[config.mk]
export PLATFORM = asap7
export DESIGN_NAME = lcd_text_arbiter_flat
export DESIGN_NICKNAME = d
export VERILOG_FILES = /design/src/rtl/lcd_text_arbiter_pkg.sv /design/src/rtl/lcd_text_arbiter_if.sv /design/src/rtl/lcd_text_arbiter_rr_pick.sv /design/src/rtl/lcd_text_arbiter.sv /design/src/flat_wrapper.sv
export SDC_FILE = /design/constraint.sdc
export NUM_CORES = 1
export LEC_CHECK = 0
export CAP_MARGIN = 10
export CORE_AREA = 1 1 45.7 45.9
export CORNER = WC
export CTS_BUF_LIST = BUFx8_ASAP7_75t_R
export DETAILED_ROUTE_END_ITERATION = 16
export DIE_AREA = 0 0 46.7 46.9
export DONT_BUFFER_PORTS = 1
export SYNTH_ARGS = -nofsm -noshare
export SYNTH_HDL_FRONTEND = slang
export SYNTH_SLANG_ARGS = --single-unit
[constraint.sdc]
# times in ps, capacitances in fF
create_clock -name CLK -period 600 [get_ports CLK]
set_input_delay 0 -clock CLK [delete_from_list [all_inputs] [get_ports CLK]]
set_output_delay 0 -clock CLK [all_outputs]
set_load 1 [all_outputs]
[src/rtl/lcd_text_arbiter_pkg.sv]
// Shared types and constants for the LCD text arbiter.
//   arb_state_t     : arbiter FSM states
//   LCD_TEXT_BYTES  : characters per frame, two '\n' line markers included
//   FREQ_HZ         : system clock frequency; one second of cycles
//   onehot_to_idx   : index of the set bit of a one-hot vector (up to 8 bits)
package lcd_arb_pkg;

  typedef enum logic [1:0] {
    IDLE,
    SEND,
    WAIT,
    GAP
  } arb_state_t;

  localparam int unsigned LCD_TEXT_BYTES = 34;
  localparam int unsigned FREQ_HZ        = 50_000_000;

  function automatic logic [2:0] onehot_to_idx(input logic [7:0] oh);
    logic [2:0] idx;
    idx = '0;
    for (int unsigned i = 0; i < 8; i++) begin
      if (oh[i]) idx = 3'(i);
    end
    return idx;
  endfunction

endpackage

[src/rtl/lcd_text_arbiter_if.sv]
// Bundle between the request sources / LCD writer and the arbiter.
//   req      : per-requester level request, held until its ack
//   text_in  : packed frames, requester i at [i*TEXT_BYTES*8 +: TEXT_BYTES*8]
//   lcd_done : writer completion pulse
//   lcd_send : one-cycle writer start pulse
//   lcd_text : latched frame of the current owner
//   gnt      : one-hot owner, zero when idle
//   ack      : one-cycle completion pulse to the owner
//   err      : set with ack when the transfer timed out
//   busy     : arbiter not idle
// master = request sources and writer side, slave = arbiter side.
interface lcd_arb_if import lcd_arb_pkg::*; #(
  parameter int unsigned N_REQ      = 4,
  parameter int unsigned TEXT_BYTES = LCD_TEXT_BYTES
);

  logic [N_REQ-1:0]              req;
  logic [N_REQ*TEXT_BYTES*8-1:0] text_in;
  logic                          lcd_done;
  logic                          lcd_send;
  logic [TEXT_BYTES*8-1:0]       lcd_text;
  logic [N_REQ-1:0]              gnt;
  logic [N_REQ-1:0]              ack;
  logic                          err;
  logic                          busy;

  modport master (
    output req, text_in, lcd_done,
    input  lcd_send, lcd_text, gnt, ack, err, busy
  );

  modport slave (
    input  req, text_in, lcd_done,
    output lcd_send, lcd_text, gnt, ack, err, busy
  );

endinterface

[src/rtl/lcd_text_arbiter_rr_pick.sv]
// Combinational round-robin picker.
//   req : request vector
//   ptr : highest-priority index this round
//   win : one-hot winner, first set request at or above ptr, wrapping
//   any : at least one request present
module rr_pick #(
  parameter int unsigned N_REQ = 4,
  localparam int unsigned PW   = $clog2(N_REQ)
) (
  input  logic [N_REQ-1:0] req,
  input  logic [PW-1:0]    ptr,
  output logic [N_REQ-1:0] win,
  output logic             any
);

  logic [PW-1:0] idx;
  logic          found;

  always_comb begin
    win   = '0;
    idx   = '0;
    found = 1'b0;
    for (int unsigned k = 0; k < N_REQ; k++) begin
      idx = PW'((32'(ptr) + k) % N_REQ);
      if (!found && req[idx]) begin
        win[idx] = 1'b1;
        found    = 1'b1;
      end
    end
  end

  assign any = |req;

endmodule

[src/rtl/lcd_text_arbiter.sv]
// Shares one LCD text writer between N_REQ requesters.
// Picks a requester round-robin, latches its frame, pulses lcd_send, then waits
// for lcd_done or a timeout, acknowledges the owner and holds off for GAP_CYC
// cycles before the next grant. All outputs are registered.
//   CLK     : system clock
//   reset_n : synchronous active-low reset
//   bus     : lcd_arb_if slave (requests, frames, writer handshake, status)
module lcd_text_arbiter import lcd_arb_pkg::*; #(
  parameter int unsigned N_REQ       = 4,
  parameter int unsigned TEXT_BYTES  = LCD_TEXT_BYTES,
  parameter int unsigned TIMEOUT_CYC = FREQ_HZ,
  parameter int unsigned GAP_CYC     = 1000
) (
  input logic   CLK,
  input logic   reset_n,
  lcd_arb_if.slave bus
);

  localparam int unsigned FW = TEXT_BYTES * 8;
  localparam int unsigned PW = $clog2(N_REQ);
  localparam int unsigned TW = $clog2(TIMEOUT_CYC);
  localparam int unsigned GW = $clog2(GAP_CYC + 1);

  arb_state_t       state_q, state_d;
  logic [PW-1:0]    ptr_q, ptr_d;
  logic [PW-1:0]    owner_q, owner_d;
  logic [N_REQ-1:0] gnt_q, gnt_d;
  logic [N_REQ-1:0] ack_q, ack_d;
  logic             err_q, err_d;
  logic             send_q, send_d;
  logic             busy_q, busy_d;
  logic [FW-1:0]    text_q, text_d;
  logic [TW-1:0]    tmo_q, tmo_d;
  logic [GW-1:0]    gap_q, gap_d;

  logic [N_REQ-1:0] win;
  logic             any_req;

  rr_pick #(
    .N_REQ(N_REQ)
  ) u_pick (
    .req(bus.req),
    .ptr(ptr_q),
    .win(win),
    .any(any_req)
  );

  always_comb begin
    state_d = state_q;
    ptr_d   = ptr_q;
    owner_d = owner_q;
    gnt_d   = gnt_q;
    ack_d   = '0;
    err_d   = 1'b0;
    send_d  = 1'b0;
    text_d  = text_q;
    tmo_d   = tmo_q;
    gap_d   = gap_q;

    unique case (state_q)
      IDLE: begin
        if (any_req) begin
          owner_d = PW'(onehot_to_idx(8'(win)));
          gnt_d   = win;
          send_d  = 1'b1;
          state_d = SEND;
          for (int unsigned i = 0; i < N_REQ; i++) begin
            if (win[i]) text_d = bus.text_in[i*FW +: FW];
          end
        end
      end
      SEND: begin
        // lcd_done in this cycle belongs to no transfer of ours
        tmo_d   = '0;
        state_d = WAIT;
      end
      WAIT: begin
        // Completion wins over a coinciding timeout
        if (bus.lcd_done || (tmo_q == TW'(TIMEOUT_CYC - 1))) begin
          ack_d   = gnt_q;
          err_d   = !bus.lcd_done;
          gnt_d   = '0;
          ptr_d   = (owner_q == PW'(N_REQ - 1)) ? '0 : owner_q + 1'b1;
          gap_d   = '0;
          state_d = GAP;
        end else begin
          tmo_d = tmo_q + 1'b1;
        end
      end
      GAP: begin
        if (gap_q == GW'(GAP_CYC - 1)) begin
          state_d = IDLE;
        end else begin
          gap_d = gap_q + 1'b1;
        end
      end
      default: state_d = IDLE;
    endcase

    busy_d = (state_d != IDLE);
  end

  always_ff @(posedge CLK) begin
    if (!reset_n) begin
      state_q <= IDLE;
      ptr_q   <= '0;
      owner_q <= '0;
      gnt_q   <= '0;
      ack_q   <= '0;
      err_q   <= 1'b0;
      send_q  <= 1'b0;
      busy_q  <= 1'b0;
      text_q  <= '0;
      tmo_q   <= '0;
      gap_q   <= '0;
    end else begin
      state_q <= state_d;
      ptr_q   <= ptr_d;
      owner_q <= owner_d;
      gnt_q   <= gnt_d;
      ack_q   <= ack_d;
      err_q   <= err_d;
      send_q  <= send_d;
      busy_q  <= busy_d;
      text_q  <= text_d;
      tmo_q   <= tmo_d;
      gap_q   <= gap_d;
    end
  end

  assign bus.lcd_send = send_q;
  assign bus.lcd_text = text_q;
  assign bus.gnt      = gnt_q;
  assign bus.ack      = ack_q;
  assign bus.err      = err_q;
  assign bus.busy     = busy_q;

endmodule

[src/flat_wrapper.sv]
// flat-port wrapper written by rule: the top's interface ports become plain ports
module lcd_text_arbiter_flat import lcd_arb_pkg::*;
#(
  parameter int unsigned N_REQ       = 4,
  parameter int unsigned TEXT_BYTES  = LCD_TEXT_BYTES,
  parameter int unsigned TIMEOUT_CYC = FREQ_HZ,
  parameter int unsigned GAP_CYC     = 1000
)
  (CLK, reset_n, bus_req, bus_text_in, bus_lcd_done, bus_lcd_send, bus_lcd_text, bus_gnt, bus_ack, bus_err, bus_busy);
  lcd_arb_if #(.N_REQ(N_REQ), .TEXT_BYTES(TEXT_BYTES)) bus_i ();
  input logic CLK;
  input logic reset_n;
  input wire logic [$bits(bus_i.req)-1:0] bus_req;
  input wire logic [$bits(bus_i.text_in)-1:0] bus_text_in;
  input wire logic [$bits(bus_i.lcd_done)-1:0] bus_lcd_done;
  output wire logic [$bits(bus_i.lcd_send)-1:0] bus_lcd_send;
  output wire logic [$bits(bus_i.lcd_text)-1:0] bus_lcd_text;
  output wire logic [$bits(bus_i.gnt)-1:0] bus_gnt;
  output wire logic [$bits(bus_i.ack)-1:0] bus_ack;
  output wire logic [$bits(bus_i.err)-1:0] bus_err;
  output wire logic [$bits(bus_i.busy)-1:0] bus_busy;
  assign bus_i.req = bus_req;
  assign bus_i.text_in = bus_text_in;
  assign bus_i.lcd_done = bus_lcd_done;
  assign bus_lcd_send = bus_i.lcd_send;
  assign bus_lcd_text = bus_i.lcd_text;
  assign bus_gnt = bus_i.gnt;
  assign bus_ack = bus_i.ack;
  assign bus_err = bus_i.err;
  assign bus_busy = bus_i.busy;
  lcd_text_arbiter #(.N_REQ(N_REQ), .TEXT_BYTES(TEXT_BYTES), .TIMEOUT_CYC(TIMEOUT_CYC), .GAP_CYC(GAP_CYC)) u_core (.CLK(CLK), .reset_n(reset_n), .bus(bus_i));
endmodule
Word-level counts from Yosys, hierarchy flattened
Cells that the tools add are included.

storage, ports and cells
  register bits after elaboration = 325
  bits of input ports = 1095
  output and inout port bits = 283
  logic and storage cells = 109

cells by class
  add/subtract/negate cells = 6
  order comparisons = 8
  equality and inequality tests = 10
  mux-type cells = 44
  bitwise gates (word level) = 3
  reduce and logical (&&, ||, !) cells = 27

operators with widths
  kind                     count
  $mux W272                4
  $pmux W26 S2             1
  $add A26 B1 Y26 const B  1
  $eq A26 B26 Y1 const B   1
  $mux W26                 1
  $mux W4                  6
  $mux W10                 2
  $pmux W10 S2             1
  $mux W1                  13
  $lt A2 B3 Y1 const B     4
  $mux W2                  6
  $or A4 B4 Y4             3
  $reduce_and A3 Y1        4
  $add A10 B1 Y10 const B  1
  $eq A10 B10 Y1 const B   1
  $bmux W1 S2              4
  $demux W1 S2             4
  $ge A2 B1 Y1 const B     4
  $pmux W2 S4              1
  $pmux W4 S2              1
  $reduce_and A2 Y1        4
  $reduce_bool A2 Y1       4
  $logic_and A1 B1 Y1      7
  $eq A2 B2 Y1 const B     3
  10 further kinds         17

Depth between registers and ports, before layout
Gate-level depths: netlist of run 1.

  word-level depth = 16
  mapped depth = 11
  gate-level depth less buffers = 7

Modules after synthesis
Synthesis of run 1 repeated with hierarchy kept, for this count alone.

unflattened totals
  cells, all modules = 2796
  area, all modules = 324.522 um2

by module, submodules not included
  module            instances  cells each  area an instance (um2)  seq. area each (um2)
  lcd_text_arbiter  1          2770        321.999                 94.770
  rr_pick           1          26          2.522                   0.000

Least setup slack after synthesis of run 1
No wires, ideal clock.

  path type = register to register
  start point = register u_core.tmo_q[2]
  end point = register u_core.gap_q[5]
  library setup time = 8.2 ps
  arrival time = 540.9 ps
  data required time = 591.8 ps
  path slack = 50.8 ps
  cell stages (with the launch flop) = 11
  buffers on the path = 3
  period minus slack after synthesis = 549.2 ps
  cell sequence = DFFHQNx1 -> OR5x1 -> BUFx6f -> OR5x1 -> OA31x2 -> NOR2x2 -> NOR2x2 -> BUFx6f -> AO21x1 -> AO32x1 -> BUFx3

between the ends
  word-level cells in the longest chain between the ends = 4

RTL lines
  item                         RTL line                 source
  from (decl)                  lcd_text_arbiter.sv:33   logic [TW-1:0] tmo_q, tmo_d;
  from (signal assigned)       lcd_text_arbiter.sv:126  tmo_q <= tmo_d;
  $eq A26 B26 Y1               lcd_text_arbiter.sv:79   if (bus.lcd_done || (tmo_q == TW'(TIMEOUT_CYC - 1))) begin
  $logic_or A1 B1 Y1           lcd_text_arbiter.sv:79
  $ne A2 B1 Y1 (no line)       -
  $reduce_and A3 Y1 (no line)  -
  to (signal assigned)         lcd_text_arbiter.sv:127  gap_q <= gap_d;
  to (decl)                    lcd_text_arbiter.sv:34   logic [GW-1:0] gap_q, gap_d;

No other way between the ends.
A chain may end at the register's enable or synchronous reset.

Worst setup path after layout of run 1
  start point = register u_core.state_q[1]
  end point = register u_core.text_q[216], in the netlist u_core.bus.lcd_text[216]

between the ends
  word-level cells in the longest chain between the ends = 2

RTL lines
  item                         RTL line                 source
  from (decl)                  lcd_text_arbiter.sv:24   arb_state_t state_q, state_d;
  from (signal assigned)       lcd_text_arbiter.sv:117  state_q <= state_d;
  $logic_not A2 Y1             lcd_text_arbiter.sv:60   unique case (state_q)
  $reduce_and A3 Y1 (no line)  -
  to (signal assigned)         lcd_text_arbiter.sv:125  text_q <= text_d;
  to (decl)                    lcd_text_arbiter.sv:32   logic [FW-1:0] text_q, text_d;

No other way between the ends.

==> results.md, run 1 <==
* Status: finished, violations left
* Failing checks: hold timing
* Post-synthesis compound-gate area fraction at 0.421
* IO buf count at 0
* Min Clock Period, post-route at 585 ps
* Critical path arrival at 706 ps
* DRC at 0
* Reg-to-reg critical path endpoint: u_core.bus.lcd_text[216]
* Hold Vio Cnt, Final at 258
* Sw frac at 0.330
* Crit path max-delay family: buffers and inverters
* Clock Pin Slew Worst Setup and Hold Paths at 23 ps
* Synth Area per Inst at 0.108 µm²
* Pin count of the biggest net entering global routing at 130
* Placed inst area at 332 µm²
* Core Area at 0.00200 mm²
* Final Cycle Share at 0.975
* Seq/Total Area, Yosys at 0.288
* IO Count at about 1,400
* Max-slew headroom at 0.0241
* Worst setup EP type: flip-flop
* CP max stage delay at between 100 and 150 ps
* Clock power share at 0.229
* Ys flop type: DFFHQNx1
* Filler cells at 8,228
* Mapped Area at 329 µm²
* Post-detail-place hpwl at between 15 and 20 mm
* TritonCTS clock tree: built
* Final nets at 5,494
* Register share of total power at 0.306
* Cell with the most instances after synthesis: OA21x2
* Wl on M2 at 6.28 mm
* Setup violators final at 0
* TritonCTS Buffers at 46
* Logic pwr share at 0.465
* Share of the synthesized area in the top cell type at 0.288
* Final hold slack at -69.3 ps
* WL M4 at 4.64 mm
* CP max-delay cell: DFFHQNx1
* Post-route ant nets at 0
* Post-synth top cells: OA21x2, AO21x1, DFFHQNx1
* CP cell instances: NAND2x1, AO21x2, BUFx6f, BUFx6f, BUFx2, AO21x1, BUFx2, OA21x2, BUFx2, BUFx2
* H-tree depth at 2
* Xor and xnor area share after synthesis at 0.00195
* Detail Route M3 WL at about 8.7 mm
* Vias in the first global route at just under 30,000
* Root Buffer: BUFx8
* GRT Total Usage at 0.110
* Wire length per cell at between 4 and 5 µm
* Fmax at 1710 MHz
* Global-route wire length before repair at between 20 and 30 mm
* Peak supply drop at 0.00141 V
* Worst Skew at 10.5 ps
* Pins Over Slew Limit at 0
* Ys async rst share at 0
* Critical path buffers and inverters at 6
* Clock Sinks at between 300 and 400
* Worst-path fanout max at 38
* Area share of fa/ha/maj cells after synthesis at 0
* Initial core utilization at 0.164
* Antenna cells at 0
* Drt total wl at between 20 and 25 mm
* Largest family of logic cells by synthesized area: compound AO/OA/AOI/OAI gates
* Worst path most repeated cell: BUFx2
* Path type of the worst min-delay path: in2reg
* Worst Reg-to-Reg Cells at 10
* Int Pwr at 1.37 mW
* Initial DRC Count at between 900 and 1,000
* Overflow after GRT at 0
* Cells after Synth at approximately 3,000
* Leakage at ~6700 nW
* Vias per Instance at between 7 and 8
* GPL Wtd Cong at 0.703
* Die height at 46.9 µm
* Vias at 37,623
* Unique masters post-synth at 31
* Max Cap Viol at 0
* DIE AREA at 0.00219 mm²
* WS Path Type: reg2reg
* Type of origin of the critical path: flip-flop
* CP Data Required Time at 721 ps
* Chip Width at approximately 47 µm
* Core Rows at 166
* Syn-to-layout area delta at 37.8%
* Skew-Pair Late Insertion Delay at 140 ps
* Top cell type by total area after synthesis: DFFHQNx1
* Power per Cell Area at 4540 mW/mm²
* Slew @ Worst Pin at about 310 ps
* Flip-flop and latch count after synthesis at 325
* Setup slack, reg-to-reg at 15 ps
* Net Switching at 0.679 mW
* Synthesized Nets at 4,128
* Share of post-route cells with drive strength above 1 at 0.642
* Synthesis Warnings at 1
* End of the worst hold path: u_core.bus.lcd_text[6]
* Hold Crit Depth at 3
* Worst hold start: bus_text_in[822]
* Drt pass-1 iters at 4
* Ranking of synthesized cells by area: DFFHQNx1, OA21x2, AO21x1, AND3x1, AND2x2
* Simple-Gate Fraction of Synth Area at 0.179
* Maximum root-to-sink buffer count at 3
* Design area at 453 µm²
* Worst r2r src: u_core.state_q[1]
-- layout by cell type (no fill, tap or decap), types with 3 or more instances in the layout --
cell / count
BUFx2: 1554
OA21x2: 830
AO21x1: 557
DFFHQNx1: 325
INVx1: 320
AND3x1: 302
AND2x2: 284
BUFx8: 54
BUFx6f: 30
OR3x1: 21
NAND2x1: 17
BUFx3: 15
INVx2: 14
OAI21x1: 13
BUFx5: 13
OA211x2: 12
OR2x2: 10
OR4x1: 8
AOI21x1: 7
NOR2x1: 5
AO32x1: 5
XOR2x2: 4
BUFx24: 4
AO21x2: 3
OR5x1: 3
OR2x4: 3
AND4x1: 3
CKINVDCx6p67: 3
INVx3: 3
-- worst min-delay path, stage by stage --
cell and delay, ps:
AND3x1 22, AO21x1 29, OA21x2 35
-- registers in the layout, summed over array words and instances (netlist names) --
name,cells
u_core.bus.err,1
u_core.tmo_q,26
u_core.owner_q,2
u_core.state_q,2
u_core.ptr_q,2
u_core.bus.lcd_send,1
u_core.bus.lcd_text,272
u_core.bus.ack,4
u_core.bus.busy,1
u_core.bus.gnt,4
u_core.gap_q,10
-- routing by layer --
| layer | vias up | track usage | share of wire |
|---|---|---|---|
| M1 | 13079 | - | - |
| M2 | 19072 | 0.186 | 0.29 |
| M3 | 4336 | 0.188 | 0.40 |
| M4 | 1088 | 0.115 | 0.21 |
| M5 | 40 | 0.0599 | 0.093 |
| M6 | 8 | 0.00343 | 0.0042 |
| M7 | - | 0 | 0.00032 |
-- through the flow --
step,setup slack (ps),setup TNS [ps],utilization,std cells,total power [mW]
after floorplan,50.8,0,-,3033,1.23
after global placement,50.5,0,0.166,3280,1.35
after detailed placement,48.0,0,0.166,3280,1.36
after CTS,33.8,0,0.196,4041,1.89
after global routing,-0.0268,-0.0268,0.226,4852,2.12
final,14.8,0,0.226,4852,2.06
-- power groups by stage --
stage          Combinational [mW]  Sequential (mW)  Clock (mW)
3_5_place_dp                0.709            0.647           0
2_1_floorplan               0.582            0.644           0
3_3_place_gp                0.707            0.647           0
5_1_grt                     0.992            0.633       0.495
6_report                    0.956            0.631       0.471
4_1_cts                     0.791            0.631       0.473
-- area by class of cell --
class / count / area (µm²) / share of cell area
inverter: 311 / 13.6 / 0.0300
sequential: 325 / 94.8 / 0.209
tap: 416 / 12.1 / 0.0268
timing repair buffer: 1617 / 122 / 0.270
multi-input combinational: 2098 / 198 / 0.437
clock buffer: 53 / 9.27 / 0.0205
clock inverter: 32 / 2.77 / 0.00612
-- cells by family after synthesis --
family	after synthesis
AOI/OAI and AO/OA	1429
xor gates and xnor gates	4
buffers and inverters	610
DFF	325
and+or+nand+nor	665
-- worst max path at each step --
| stage | endpoint | startpoint | depth (start not counted) | slack, ps |
|---|---|---|---|---|
| 3_5_place_dp | u_core.bus.lcd_text[52] | u_core.ptr_q[1] | 9 | 48 |
| 6_report | u_core.bus.lcd_text[216] | u_core.state_q[1] | 10 | 15 |
| 2_1_floorplan | u_core.gap_q[5] | u_core.tmo_q[2] | 10 | 51 |
| 4_1_cts | u_core.bus.lcd_text[111] | u_core.ptr_q[0] | 10 | 34 |
| 3_3_place_gp | u_core.bus.lcd_text[52] | u_core.ptr_q[1] | 9 | 51 |
| 5_1_grt | u_core.bus.lcd_text[103] | u_core.ptr_q[0] | 10 | -0.03 |
-- what timing repair did --
| item | CTS | global route |
|---|---|---|
| setup buffers | 0 | 0 |
| endpoints found under the hold margin | 301 | 275 |
| hold buffers | 676 | 809 |
No activity file was read; power rests on OpenSTA's default activity.
==> run 2: changes to the inputs <==
ABC_AREA = 1   (was unset)
CTS_CLUSTER_SIZE = 12   (was unset)
SETUP_SLACK_MARGIN = 2.0   (was unset)
==> run 2 against run 1 <==
The flow finishes with violations (hold timing, setup timing). Die area unchanged. Synthesized cell count increased by 35%. Power increased by 140%. Largest cell class unchanged. Largest power group unchanged. Global-route usage increased by 0.62 points. Sequential cell count unchanged. Critical path depth increased by 5. Clock-buffer cell count increased by 3. Highest routed layer unchanged. Cell count increased by 38%. Clock power increased by 4%. Area after synthesis increased by 42%.
==> results.md, run 2 <==
* Setup slack, reg-to-reg at -48 ps (-62 ps)
* Syn-to-layout area delta at 42.2%
* Worst Reg-to-Reg Cells at 15 (+5)
* Initial DRC Count at 964 (+5.7%)
* Max-slew headroom at 0.220 (+0.195)
* Register share of total power at 0.191 (-0.115)
* Placed inst area at 494 µm² (+49%)
* Logic pwr share at 0.710 (+0.245)
* Max reg flops at 272 (unchanged)
* Ys flop type: DFFHQNx1
* Seq/Total Area, Yosys at 0.203 (-0.0859)
* RSZ-0062 raised after global routing: yes
* CP Data Required Time at 708 ps (-13 ps)
* TritonCTS clock tree: built
* Hold Vio Cnt, Final at 287 (+11%)
* Global-route wire length before repair at 29.4 mm (+11%)
* Share of post-route cells with drive strength above 1 at 0.416 (-0.226)
* Post-synth top cells: AOI21x1, OAI21x1, NAND2x1
* H-tree depth at 2 (unchanged)
* Worst-path fanout max at 19 (-50%)
* DIE AREA at 0.00219 mm² (unchanged)
* Share of the synthesized area in the top cell type at 0.215 (-0.0738)
* Ranking of synthesized cells by area: AOI21x1, OAI21x1, DFFHQNx1, NAND2x1, NAND3x1
* Overflow after GRT at 0 (unchanged)
* Register area at 94.8 µm² (unchanged)
* Clock power share at 0.099 (-0.130)
* Post-route ant nets at 0 (unchanged)
* Tot Pwr at 4.94 mW (+140%)
* Skew-Pair Late Insertion Delay at 138 ps (-2 ps)
* Synthesized Nets at 5,195 (+26%)
* Wire length per cell at 3.58 µm (-20%)
* Unique masters post-synth at 34 (+9.7%)
* Chip Width at 46.7 µm (unchanged)
* Net Switching at 2.53 mW (+270%)
* Die height at 46.9 µm (unchanged)
* Vias in the first global route at 39,336 (+35%)
* Fin cells at 6,705 (+38%)
* Synthesis Warnings at 1 (unchanged)
* Hold Crit Depth at 1 (-2)
* GPL Wtd Cong at 0.674 (-4.2%)
* WS Path Type: reg2reg
* Final hold slack at -134 ps (-64.6 ps)
* Critical path arrival at 756 ps (+49 ps)
* Core Rows at 166 (unchanged)
* Worst setup EP type: flip-flop
* Inst Count DP at 4,543 (+39%)
* Pins Over Slew Limit at 0 (unchanged)
* Drt total wl at 24.0 mm (+11%)
* DRC at 0 (unchanged)
* Root Buffer: BUFx8
* Final nets at 7,344 (+34%)
* Peak supply drop at 0.00265 V (+88%)
* Min Clock Period, post-route at 648 ps (+62.5 ps)
* Most frequent cells in the layout: BUFx2, AOI21x1, OAI21x1
* Power per Cell Area at 7420 mW/mm² (+63%)
* Clock Sinks at 325 (unchanged)
* Vias per Instance at 7.61 (-1.8%)
* Type of origin of the critical path: flip-flop
* Slew @ Worst Pin at 250 ps (-62.5 ps)
* Max Cap Viol at 0 (unchanged)
* Most common cell after layout, fill and taps aside: BUFx2
* Failing checks: hold timing, setup timing
* Status: finished, violations left
* Drt pass-1 iters at 6 (+2)
* Filler cells at 8,029 (-2.4%)
* Multi-input logic area at 317 µm² (+60%)
* Path type of the worst min-delay path: in2reg
* Fmax at 1540 MHz (-9.6%)
* Vias at 51,030 (+36%)
* Final worst slack at -47.6 ps (-62.5 ps)
* Core Area at 0.00200 mm² (unchanged)
* Final Cycle Share at 1.08 (+0.104)
* Leakage at 8020 nW (+21%)
* Design area at 666 µm² (+47%)
* Top cell type by total area after synthesis: AOI21x1
* Mapped Area at 468 µm² (+42%)
* Pin count of the biggest net entering global routing at 48 (-63%)
* Initial core utilization at 0.234 (+0.0696)
* Cell with the most instances after synthesis: AOI21x1
* Worst Skew at 8.68 ps (-1.83 ps)
* Synth Area per Inst at 0.114 µm² (+5.3%)
* Flip-flop and latch count after synthesis at 325 (unchanged)
* Post-detail-place hpwl at 18.5 mm (+3.2%)
* Cells after Synth at 4,100 (+35%)
* TritonCTS Buffers at 49 (+6.5%)
* IO Count at 1,378 (unchanged)
* IO buf count at 0 (unchanged)
* Clock Pin Slew Worst Setup and Hold Paths at 23 ps (about the same)
* Setup violators final at 270 (+270)
* Int Pwr at 2.40 mW (+75%)
* Sw frac at 0.512 (+0.182)
* Ys async rst share at 0 (unchanged)
* GRT Total Usage at 0.116 (+0.00620)
* Maximum root-to-sink buffer count at 3 (unchanged)
* Antenna cells at 0 (unchanged)
==> run 2: layout make-up <==
class                      count  area share
clock inverter                35     0.00331
clock buffer                  56      0.0147
timing repair buffer        2473       0.304
sequential                   325       0.142
multi-input combinational   2785       0.476
tap                          416      0.0182
inverter                     615      0.0410
==> run 2: logic make-up after synthesis <==
family	count (synthesis)	synth area share
buffers and inverters	990	0.122
xor gates and xnor gates	15	0.00514
and+or+nand+nor	1034	0.239
AOI/OAI and AO/OA	1736	0.431
DFF	325	0.203
==> run 2: through the flow <==
step	util	setup slack [ps]	setup TNS [ps]
after floorplan	-	39.4	0
after global placement	0.247	-39.5	-6204
after detailed placement	0.247	-40.1	-6631
after CTS	0.289	-28.0	-3928
after global routing	0.332	-60.6	-12636
final	0.332	-47.6	-5418
==> run 2: layer usage <==
layer	track usage	wire (µm)	up-vias
M4	0.0705	4180	1327
M6	0.00440	56	18
M3	0.217	11100	5651
M2	0.227	6850	26261
M7	0.00130	13	-
M5	0.0558	1820	42
M1	-	-	17731
==> run 2: worst max-delay path, cell delays in order (launching register included) <==
cell	delay (ps)
DFFHQNx1	88
BUFx6f	41
INVx5	16
BUFx6f	25
NAND2x1	15
NAND2x1	26
NOR2x1	23
OAI21x1	30
NOR2x2	37
NAND2x2	41
NAND3x2	34
BUFx12f	41
BUFx12f	59
AOI21x1	40
OAI21x1	23
AOI21x1	21
==> run 2: worst paths after layout <==
kind | endpoint | from
worst max-delay path | u_core.bus.lcd_text[35] | u_core.ptr_q[0]
worst min-delay path | u_core.tmo_q[12] | reset_n
worst max register to register | u_core.bus.lcd_text[35] | u_core.ptr_q[0]
worst min register to register | u_core.tmo_q[6] | u_core.tmo_q[6]
==> run 2: power groups by stage <==
stage / Clock [mW] / Combinational (mW) / Sequential (mW)
after floorplan: 0 / 2.48 / 0.955
final: 0.488 / 3.51 / 0.944
after detailed placement: 0 / 3.13 / 0.961
after global placement: 0 / 3.11 / 0.960
after global routing: 0.509 / 3.61 / 0.951
after CTS: 0.487 / 3.29 / 0.941
==> run 2: timing repair <==
item / CTS / global route
resized for setup: 75 / 71
endpoints found under the setup margin: 273 / 278
hold buffers: 929 / 1119
gates cloned: 1 / 4
pin swaps: 15 / 14
endpoints found under the hold margin: 325 / 287
setup buffers: 8 / 10
